===== config.mk =====
export PLATFORM = asap7
export DESIGN_NAME = core_mem_arbiter
export DESIGN_NICKNAME = d
export VERILOG_FILES = /design/src/rtl/core_mem_arbiter.sv
export SDC_FILE = /design/constraint.sdc
export NUM_CORES = 1
export LEC_CHECK = 0
export ABC_AREA = 1
export BUFFER_PORTS_ARGS = -buffer_cell BUFx4_ASAP7_75t_R
export CELL_PAD_IN_SITES_DETAIL_PLACEMENT = 0
export CELL_PAD_IN_SITES_GLOBAL_PLACEMENT = 1
export CORE_MARGIN = 1
export CORE_UTILIZATION = 37
export CORNER = BC
export DETAILED_ROUTE_END_ITERATION = 12
export PLACE_DENSITY_LB_ADDON = 0.12
export SYNTH_ARGS = -nofsm -noshare
export SYNTH_HDL_FRONTEND = slang
export SYNTH_SLANG_ARGS = --single-unit

===== constraint.sdc =====
# times in ps, capacitances in fF
create_clock -name clk -period 180 [get_ports clk]
set_clock_uncertainty 10 [all_clocks]
set_input_delay 36 -clock clk [delete_from_list [all_inputs] [get_ports clk]]
set_output_delay 36 -clock clk [all_outputs]
set_load 2 [all_outputs]

===== src/rtl/core_mem_arbiter.sv =====
// Single-port memory arbiter between a core's instruction-fetch and data ports.
// One transaction in flight; data is favoured, but bounded so fetches cannot starve.
module core_mem_arbiter #(
    parameter int unsigned STARVE_LIMIT = 4
) (
    input  logic        clk,
    input  logic        rst,
    input  logic        inst_read,
    input  logic [31:0] inst_addr,
    output logic        inst_resp,
    output logic [31:0] inst_rdata,
    input  logic        data_read,
    input  logic        data_write,
    input  logic [3:0]  data_mbe,
    input  logic [31:0] data_addr,
    input  logic [31:0] data_wdata,
    output logic        data_resp,
    output logic [31:0] data_rdata,
    output logic        mem_read,
    output logic        mem_write,
    output logic [3:0]  mem_mbe,
    output logic [31:0] mem_addr,
    output logic [31:0] mem_wdata,
    input  logic        mem_resp,
    input  logic [31:0] mem_rdata
);

    typedef enum logic [1:0] {IDLE, I_ACCESS, D_ACCESS, DONE} state_t;

    localparam logic [3:0] LIMIT = 4'(STARVE_LIMIT);

    state_t      r_state, w_next;
    logic        w_data_req, w_grant_d, w_grant_i, w_finish;
    logic [3:0]  r_starve;
    logic        r_src_d, r_wr, r_skip;
    logic        r_mem_read, r_mem_write;
    logic [3:0]  r_mbe;
    logic [31:0] r_addr, r_wdata;
    logic        r_inst_resp, r_data_resp;
    logic [31:0] r_inst_rdata, r_data_rdata;

    assign w_data_req = data_read | data_write;

    always_ff @(posedge clk or negedge rst) begin
        if (!rst) r_state <= IDLE;
        else      r_state <= w_next;
    end

    always_comb begin
        w_next    = r_state;
        w_grant_d = 1'b0;
        w_grant_i = 1'b0;
        w_finish  = 1'b0;
        case (r_state)
            IDLE: begin
                if (w_data_req && (!inst_read || r_starve < LIMIT)) begin
                    w_grant_d = 1'b1;
                    w_next    = D_ACCESS;
                end else if (inst_read) begin
                    w_grant_i = 1'b1;
                    w_next    = I_ACCESS;
                end
            end
            I_ACCESS: begin
                if (mem_resp) begin
                    w_finish = 1'b1;
                    w_next   = DONE;
                end
            end
            D_ACCESS: begin
                // zero-enable writes never reach memory and retire on their own
                if (r_skip || mem_resp) begin
                    w_finish = 1'b1;
                    w_next   = DONE;
                end
            end
            DONE:    w_next = IDLE;
            default: w_next = IDLE;
        endcase
    end

    always_ff @(posedge clk or negedge rst) begin
        if (!rst) begin
            r_starve     <= 4'd0;
            r_src_d      <= 1'b0;
            r_wr         <= 1'b0;
            r_skip       <= 1'b0;
            r_mem_read   <= 1'b0;
            r_mem_write  <= 1'b0;
            r_mbe        <= 4'h0;
            r_addr       <= 32'h0;
            r_wdata      <= 32'h0;
            r_inst_resp  <= 1'b0;
            r_data_resp  <= 1'b0;
            r_inst_rdata <= 32'h0;
            r_data_rdata <= 32'h0;
        end else begin
            r_inst_resp <= 1'b0;
            r_data_resp <= 1'b0;
            if (w_grant_d) begin
                r_src_d     <= 1'b1;
                r_wr        <= data_write;
                r_skip      <= data_write && (data_mbe == 4'h0);
                r_addr      <= data_addr & 32'hFFFF_FFFC;
                r_wdata     <= data_write ? data_wdata : 32'h0;
                r_mbe       <= data_write ? data_mbe : 4'hF;
                r_mem_read  <= !data_write;
                r_mem_write <= data_write && (data_mbe != 4'h0);
                if (inst_read)
                    r_starve <= (r_starve >= LIMIT) ? LIMIT : r_starve + 4'd1;
                else
                    r_starve <= 4'd0;
            end
            if (w_grant_i) begin
                r_src_d     <= 1'b0;
                r_wr        <= 1'b0;
                r_skip      <= 1'b0;
                r_addr      <= inst_addr & 32'hFFFF_FFFC;
                r_wdata     <= 32'h0;
                r_mbe       <= 4'hF;
                r_mem_read  <= 1'b1;
                r_mem_write <= 1'b0;
                r_starve    <= 4'd0;
            end
            if (w_finish) begin
                r_mem_read  <= 1'b0;
                r_mem_write <= 1'b0;
                if (r_src_d) begin
                    r_data_resp <= 1'b1;
                    if (!r_wr) r_data_rdata <= mem_rdata;
                end else begin
                    r_inst_resp  <= 1'b1;
                    r_inst_rdata <= mem_rdata;
                end
            end
        end
    end

    assign inst_resp  = r_inst_resp;
    assign inst_rdata = r_inst_rdata;
    assign data_resp  = r_data_resp;
    assign data_rdata = r_data_rdata;
    assign mem_read   = r_mem_read;
    assign mem_write  = r_mem_write;
    assign mem_mbe    = r_mbe;
    assign mem_addr   = r_addr;
    assign mem_wdata  = r_wdata;

endmodule


==> flow_summary.ini, run 1 <==
[detailed_routing]
vias = 10528
viasPerCell = 5.56
drtPass1Iterations = 4
detail-route-antenna-nets = 0
wirelength_mm = 3.20
wl_m4_um = 268
wl_m3_mm = 1.65
dr.first_iter.drc_count = 173
wl_per_cell_um = 1.69
routedLengthm2_mm = 1.11
drt_drc_violations_left = 0
maxUsedRoutingLayer = M5

[clock_tree]
clockRootBuffer = BUFx4
numCtsBuffers = 17
cts_buffer_depth = 2
cts.htree.levels = 4
clk_latency_ps = 63
cts_sinks = 142
path_clk_slew_ps = 13
cts_tree = done

[timing]
fin_crit_ps = 206
maxSlewViolCount = 0
tightest_slew_ps = 93.0
rsz0062_at_grt = true
setup_ws_ps = -26.3
hold_viol = 0
fin_tns_setup_ps = -2494
whs_ps = 3.80
setup_viol = 143
finalCritPeriodShare_pct = 115
max_slew_margin_pct = 71.0
max_freq_mhz = 4850

[cells_and_area]
design_area_sq_um = 214
instances_no_fill = 1892
drive_gt1_share_pct = 54.7
n_antenna_cell = 0
areaGrowthSynthToFinish_pct = 86.1
fin_nets = 1887

[synthesis]
synth_top_area_cell = DFFASRHQNx1
synth.top_cells.by_count = INVx1 (244), DFFASRHQNx1 (142), NAND2x1 (103), OAI21x1 (98), NAND3x1 (65)
syn_area_per_cell_sq_um = 0.138
synth_cell_type_count = 25
synth_top_area_share_pct = 46.8
yosysSeqAreaShare_pct = 46.8
synth_area_sq_um = 115
yosysWarningCount = 1
netlist_top_cells_area = DFFASRHQNx1 (47%), OAI21x1 (9.9%), INVx1 (9.3%)
synthesis.instances = 834
synth-async-reset-ratio_pct = 100
ys_ff_latch = 142
synth_flop_cell = DFFASRHQNx1
yosysMostFrequentCell = INVx1

[setup_path]
r2r-start = r_state[0]
critPathLaunch = r_state[0]
arrival_ps = 243
cp_max_fo = 15
start_kind = flop
critPathCaptureType = flop
worstPathRequired_ps = 217
worstSetupPathType = flop to flop

[global_routing]
grt_pass1_vias = 10262
track_usage_pct = 9.96
grt_overflow = 0
grt_pass1_wl_mm = 4.94
grt_max_degree = 33

[worst_hold_path]
hold_path_class = input port to flop
hold_start = data_addr[15]

[placed_design]
dpl_worst_slack_ps = -23.4
dpl_cell_area_sq_um = 157
dp_cells = 1410
hpwl_mm = 2.06
gp_congestion = 0.550
numPortBuffers = 267

[floorplan]
coreArea_sq_um = 309
die-area_sq_um = 385
num_rows = 65
die_width_um = 19.6
die_y_um = 19.6
start_util_pct = 37.2
io_pins = 274

[pwr]
p_switching_mw = 3.73
total_leakage_power_nw = 131
powerDensity_mw_per_mm2 = 44800
combPwrFrac_pct = 65.4
p_sw_share_pct = 38.9
seqPwrFrac_pct = 22.1
pwr-share-clk_pct = 12.6
p_int_mw = 5.87
peakVddDrop_uv = 14000

[run_status]
violations = setup timing
status = complete, but fails checks

[flow_run]
drv_cap = 0
layout make-up:
class	count	area, sq um
Tap cell	130	3.79
Clock buffer	20	3.95
Inverter	246	11.5
Fill cell	1642	94.9
Tie cell	144	6.30
Multi-Input combinational cell	395	52.8
Sequential cell	142	53.8
Clock inverter	12	1.43
Timing Repair Buffer	803	80.5
flip-flops by register name, summed over array words and instances, names as in the netlist, 2 cells and up:
signal and flops:
mem_addr 30, mem_mbe 4, mem_wdata 32, r_starve 3, inst_rdata 32, r_state 2
data_rdata 32
power by group through the flow:
stage          Clock (mW)  Sequential, mW  Combinational [mW]
2_1_floorplan           0            2.14                2.54
3_3_place_gp            0            2.16                4.05
3_5_place_dp            0            2.16                4.07
4_1_cts              1.23            2.10                5.33
5_1_grt              1.26            2.14                6.51
6_report             1.21            2.12                6.27
metrics by stage:
step	util, %	total power [mW]
after floorplan	-	4.68
after global placement	50.9	6.20
after detailed placement	50.9	6.23
after CTS	64.2	8.66
after global routing	69.3	9.92
final	69.3	9.60
per-layer routing:
layer  up-vias  track usage [%]
M1        4157                -
M2        5664             20.6
M3         549             21.2
M4         158             3.37
M5           0             3.38
M6           0                0
M7           -                0
worst paths after layout:
path	slack [ps]	end	depth (start not counted)
worst min-delay path	4	mem_addr[15]	6
worst max-delay path	-26	data_rdata[0]	8
max in group asynchronous	106	mem_wdata[18]	4
worst max register to register	-26	data_rdata[0]	8
worst min register to register	29	mem_wdata[20]	1
min in group asynchronous	13	r_wr	4
critical path: stages (launching register included):
cell and delay (ps):
DFFASRHQNx1 49, BUFx3 18, XNOR2x2 23, NOR2x2 11
BUFx6f 15, NAND2x2 14, BUFx12f 18, OAI21x1 10
NAND2x1 12
cells by family (layout without fill, tap and decap cells):
logic type / Yosys count / after routing / synth area share (%)
compound gates: 177 / 177 / 18.8
xor+xnor: 1 / 1 / 0.139
buf+inv: 295 / 1081 / 13.1
flops: 142 / 142 / 46.8
other cells: 2 / 144 / 0.0760
simple gates: 217 / 217 / 21.1
timing repair:
action / CTS / global route
gates cloned: 6 / 9
hold endpoints to repair: 160 / 1
pin swaps: 3 / 30
hold buffers: 234 / 1
setup endpoints to repair: 270 / 269
setup buffers: 135 / 67
resized for setup: 219 / 162
cell usage in the layout, fill, tap and decap left out, types with 17 or more instances in the layout:
cell	count
BUFx12f	27
NAND2x2	25
BUFx4	135
NAND2x1	81
OAI22x1	34
OAI21x1	98
BUFx2	235
NAND3x2	27
INVx1	208
BUFx6f	65
BUFx10	17
NAND3x1	38
DFFASRHQNx1	142
INVx2	36
TIEHIx1	142
AOI21x1	36
BUFx3	235
BUFx4f	106
NOR2x2	34
Power figures use the tool's default switching activity.
==> run 2: changes to the inputs <==
--- a/config.mk
+++ b/config.mk
@@ -10,8 +10,9 @@
 export CELL_PAD_IN_SITES_DETAIL_PLACEMENT = 0
 export CELL_PAD_IN_SITES_GLOBAL_PLACEMENT = 1
 export CORE_MARGIN = 1
-export CORE_UTILIZATION = 37
+export CORE_UTILIZATION = 38
 export CORNER = BC
+export CTS_BUF_LIST = BUFx8_ASAP7_75t_R
 export DETAILED_ROUTE_END_ITERATION = 12
 export PLACE_DENSITY_LB_ADDON = 0.12
 export SYNTH_ARGS = -nofsm -noshare
==> run 2 against run 1 <==
Compared with the run above: the flow still finishes with violations (setup timing); hold slack hardly changed; largest power group unchanged; largest cell class is now sequential cells; critical path depth is the same; cell count shrank 18%; critical path type unchanged; power down 17%; maximum frequency rose by 4.7%; sequential power about the same; routed wire length shrank 13%.
==> flow_summary.ini, run 2 (synthesis gave the netlist of run 1 again) <==
[setup_path]
start_kind = flop
critPathCaptureType = flop
worstSetupPathType = flop to flop
cp_max_fo = 8
worstPathRequired_ps = 202
worst-r2r-setup-slack_ps = -17
arrival_ps = 219

[global_routing]
grt_pass1_wl_mm = 4.51
grt_pass1_vias = 8854
grt_max_degree = 34
track_usage_pct = 9.28
grt_overflow = 0

[placed_design]
hpwl_mm = 2.09
dpl_cell_area_sq_um = 157
gp_congestion = 0.543
dp_cells = 1402
dpl_worst_slack_ps = -18.5
numPortBuffers = 267

[detailed_routing]
wl_per_cell_um = 1.80
vias = 8932
viasPerCell = 5.78
drt_drc_violations_left = 0
dr.first_iter.drc_count = 143
wirelength_mm = 2.78
detail-route-antenna-nets = 0
drtPass1Iterations = 4

[cells_and_area]
multi_input_area_sq_um = 48.7
n_antenna_cell = 0
num-fill-cells = 1727
regArea_sq_um = 53.8
areaGrowthSynthToFinish_pct = 53.5
layout_common_cells = BUFx4 (268), INVx1 (243), DFFASRHQNx1 (142), TIEHIx1 (142), OAI21x1 (98)
instances_no_fill = 1544
drive_gt1_share_pct = 38.7
final_common_cell = BUFx4
fin_nets = 1544
design_area_sq_um = 177
final_util_pct = 59.0

[floorplan]
die_y_um = 19.4
die-area_sq_um = 376
io_pins = 274
start_util_pct = 38.4
num_rows = 64
die_width_um = 19.4
coreArea_sq_um = 300

[timing]
tightest_slew_ps = 98.3
max_freq_mhz = 5070
fin_crit_ps = 197
max_slew_margin_pct = 69.3
setup_viol = 136
fin_tns_setup_ps = -1574
maxSlewViolCount = 0
finalCritPeriodShare_pct = 109
setup_ws_ps = -17.1
rsz0062_at_grt = true
hold_viol = 0

[pwr]
total_leakage_power_nw = 98.4
peakVddDrop_uv = 12900
powerDensity_mw_per_mm2 = 45000

[clock_tree]
cts_buffer_depth = 2
clockRootBuffer = BUFx8
numCtsBuffers = 17
cts_sinks = 142
cts.htree.levels = 4
cts_tree = done
clk_latency_ps = 48
path_clk_slew_ps = 14

[flow_run]
drv_cap = 0

[run_status]
status = complete, but fails checks
violations = setup timing

[worst_hold_path]
hold_path_class = input port to flop
run 2: worst paths after layout:
check,from,end,cells past startpoint
hold / removal,data_wdata[26],mem_wdata[26],4
setup reg to reg,r_state[0],mem_wdata[10],8
setup / recovery,r_state[0],mem_wdata[10],8
min in group asynchronous,rst,data_rdata[12],3
hold reg to reg,mem_wdata[15],mem_wdata[15],1
max in group asynchronous,rst,data_rdata[26],4
run 2: critical path, cell delays in order, from the launching register on:
cell and delay (ps):
DFFASRHQNx1 43, BUFx3 19, NAND2x2 13, NOR2x2 12, AOI21x1 20, BUFx6f 19
INVx8 10, BUFx12f 16, OAI22x1 12
run 2: timing repair:
action                     in CTS  in global routing
cloned                          7                  2
hold endpoints to repair      122                  2
resized for setup              89                 23
pin swaps                       9                 11
setup endpoints to repair     136                140
setup buffers                  27                  6
hold buffers                   69                  2
run 2: power breakdown:
part           leakage [nW]  internal [mW]  switching (mW)
combinational          78.7           2.38            2.47
sequential             16.3           1.86           0.265
clock                  3.46          0.504           0.462
total                  98.4           4.74            3.20
run 2: metrics by stage:
step / hold slack, ps / power (mW)
after floorplan: 9.10 / 4.68
after global placement: 28.3 / 6.18
after global routing: 1.33 / 8.24
final: 3.77 / 7.94
after detailed placement: 28.2 / 6.20
after CTS: -4.83 / 7.84
run 2: cell type report:
cell class	instances	share of cell area [%]
Clock buffer	19	1.88
Clock inverter	10	0.454
Inverter	246	6.18
Multi-Input combinational cell	395	27.6
Sequential cell	142	30.5
Tap cell	128	2.11
Tie cell	144	3.57
Timing Repair Buffer	460	27.7
run 2: metal layers:
metal | wire length (um) | track usage (%)
M6 | 0 | 0
M2 | 1030 | 20.0
M5 | 133 | 3.09
M3 | 1370 | 18.5
M7 | 0 | 0
M4 | 243 | 3.80
==> run 3: changes to the inputs <==
--- a/config.mk
+++ b/config.mk
@@ -10,7 +10,7 @@
 export CELL_PAD_IN_SITES_DETAIL_PLACEMENT = 0
 export CELL_PAD_IN_SITES_GLOBAL_PLACEMENT = 1
 export CORE_MARGIN = 1
-export CORE_UTILIZATION = 38
+export CORE_UTILIZATION = 45
 export CORNER = BC
 export CTS_BUF_LIST = BUFx8_ASAP7_75t_R
 export DETAILED_ROUTE_END_ITERATION = 12
==> constraint.sdc (replaced) <==
# times in ps, capacitances in fF
create_clock -name clk -period 244 [get_ports clk]
set_clock_uncertainty 10 [all_clocks]
set_input_delay 48.8 -clock clk [delete_from_list [all_inputs] [get_ports clk]]
set_output_delay 48.8 -clock clk [all_outputs]
set_load 2 [all_outputs]
==> run 3 against run 2 <==
Compared with the run above: the flow now finishes without violations; cell count is 11% lower; sequential share of layout area is 4.2 points higher; combinational power is 44% lower; critical endpoint is now mem_addr[25]; critical path type unchanged; first-iteration DRC count is 4.9% lower; sequential power is 25% lower; largest cell class unchanged; count of clock-buffer cells in the layout is 2 lower; critical path depth is 2 lower; register-to-register slack better by 30 ps; clock power is 27% lower; setup slack better by 30 ps; global-route usage is 0.19 points higher; largest power group unchanged.
==> flow_summary.ini, run 3 (synthesis gave the netlist of run 1 again) <==
[setup_path]
critPathBufInv = 2
worstSetupPathType = flop to flop
critPathCaptureType = flop
arrival_ps = 254
start_kind = flop
crit_chain = NAND2x2, INVx1, AOI21x1, BUFx24, NAND2x1, OAI21x1
cp_max_fo = 55
cp_top_family = flip-flops
cp_slowest_stage_delay_ps = 61
worstPathRequired_ps = 267
cp_slowest_cell = DFFASRHQNx1

[floorplan]
die-area_sq_um = 324
io_pins = 274
die_width_um = 18.0
start_util_pct = 46.1
coreArea_sq_um = 249
num_rows = 58
die_y_um = 18.0

[detailed_routing]
wl_per_cell_um = 1.80
drtPass1Iterations = 4
wirelength_mm = 2.46
detail-route-antenna-nets = 0
drt_drc_violations_left = 0
vias = 8161
viasPerCell = 5.97
dr.first_iter.drc_count = 136

[pwr]
total_leakage_power_nw = 75.4
peakVddDrop_uv = 11900
combPwrFrac_pct = 54.1
seqPwrFrac_pct = 31.7
p_int_mw = 2.87
pwr-share-clk_pct = 14.2
powerDensity_mw_per_mm2 = 32200
p_sw_share_pct = 42.5
p_switching_mw = 2.12

[clock_tree]
numCtsBuffers = 17
clockRootBuffer = BUFx8
clk_latency_ps = 48
cts.htree.levels = 4
cts_tree = done
cts_sinks = 142
path_clk_slew_ps = 15
cts_buffer_depth = 2
post-cts-setup-buffers = 0

[global_routing]
grt_pass1_vias = 7888
track_usage_pct = 9.47
grt_max_degree = 67
grt_overflow = 0
grt_pass1_wl_mm = 3.94

[timing]
max_slew_margin_pct = 46.1
finalCritPeriodShare_pct = 94.6
fin_tns_setup_ps = 0
max_freq_mhz = 4330
rsz0062_at_grt = false
fin_crit_ps = 231
tightest_slew_ps = 172
maxSlewViolCount = 0
setup_viol = 0
hold_viol = 0

[cells_and_area]
fin_nets = 1379
layout_common_cells = BUFx4 (267), INVx1 (244), DFFASRHQNx1 (142), TIEHIx1 (142), NAND2x1 (102)
instances_no_fill = 1368
n_antenna_cell = 0
final_common_cell = BUFx4
drive_gt1_share_pct = 27.0
areaGrowthSynthToFinish_pct = 34.8
num-fill-cells = 1414

[flow_run]
drv_cap = 0

[run_status]
status = finished clean

[placed_design]
hpwl_mm = 1.88
gp_congestion = 0.548
numPortBuffers = 267
dp_cells = 1336

[worst_hold_path]
hold_path_class = input port to flop
==> run 3: changes by cell type in the layout (fill, tap and decap cells not counted), moves of 20 or more <==
| cell | delta |
|---|---|
| BUFx2 | -69 |
| BUFx3 | -40 |
| BUFx6f | -34 |
| NAND2x1 | +25 |
| NAND2x2 | -25 |
| NOR2x1 | +20 |
| NOR2x2 | -20 |
==> run 3: metrics by stage <==
stage	util (%)	hold slack, ps	instance area (sq um)	total power, mW	setup WS (ps)
6_report	62.2	3.78	155	5.00	13.3
5_1_grt	62.2	0.587	155	5.20	3.36
4_1_cts	62.2	2.26	155	5.04	20.5
3_5_place_dp	60.4	28.2	151	4.33	13.2
3_3_place_gp	60.4	28.2	151	4.31	16.0
2_1_floorplan	-	21.9	121	3.45	43.5
==> run 3: per-layer routing <==
metal	part of all wire (%)	routed length (um)	up-vias	global-route usage (%)
M7	0	0	-	0
M4	11	281	185	4.64
M3	47	1150	482	17.8
M2	35	861	4327	20.4
M1	-	-	3167	-
M5	6.8	166	0	4.08
M6	0	0	0	0
==> run 3: cell type report <==
cell class / count / area [sq um] / share of cell area, %
Clock buffer: 17 / 2.97 / 1.92
Sequential cell: 142 / 53.8 / 34.7
Tie cell: 144 / 6.30 / 4.06
Timing Repair Buffer: 295 / 30.4 / 19.6
Inverter: 246 / 10.8 / 6.96
Tap cell: 116 / 3.38 / 2.18
Clock inverter: 13 / 1.33 / 0.855
Multi-Input combinational cell: 395 / 46.1 / 29.7
==> run 3: power groups by stage <==
stage / Combinational [mW] / Sequential (mW) / Clock (mW)
final: 2.70 / 1.59 / 0.709
after global routing: 2.84 / 1.61 / 0.747
after CTS: 2.73 / 1.59 / 0.720
after detailed placement: 2.72 / 1.61 / 0
after global placement: 2.70 / 1.60 / 0
after floorplan: 1.87 / 1.58 / 0
==> run 3: worst paths after layout <==
kind	from	to	slack, ps	cells past startpoint
setup / recovery	r_state[1]	mem_addr[25]	13	6
hold / removal	data_wdata[8]	mem_wdata[8]	4	3
setup reg to reg	r_state[1]	mem_addr[25]	13	6
hold reg to reg	mem_write	mem_write	28	1
max in group asynchronous	rst	inst_rdata[10]	146	3
min in group asynchronous	rst	mem_addr[9]	15	3
==> run 3: timing repair <==
| item | CTS | global route |
|---|---|---|
| hold buffers | 2 | 0 |
| endpoints found under the hold margin | 4 | 0 |
| gates resized for setup | 0 | 0 |
==> run 3: worst min-delay path: cells and delay by family <==
| family | cells | cell delay, ps |
|---|---|---|
| buffers and inverters | 2 | 21 |
| AOI/OAI and AO/OA | 1 | 5 |
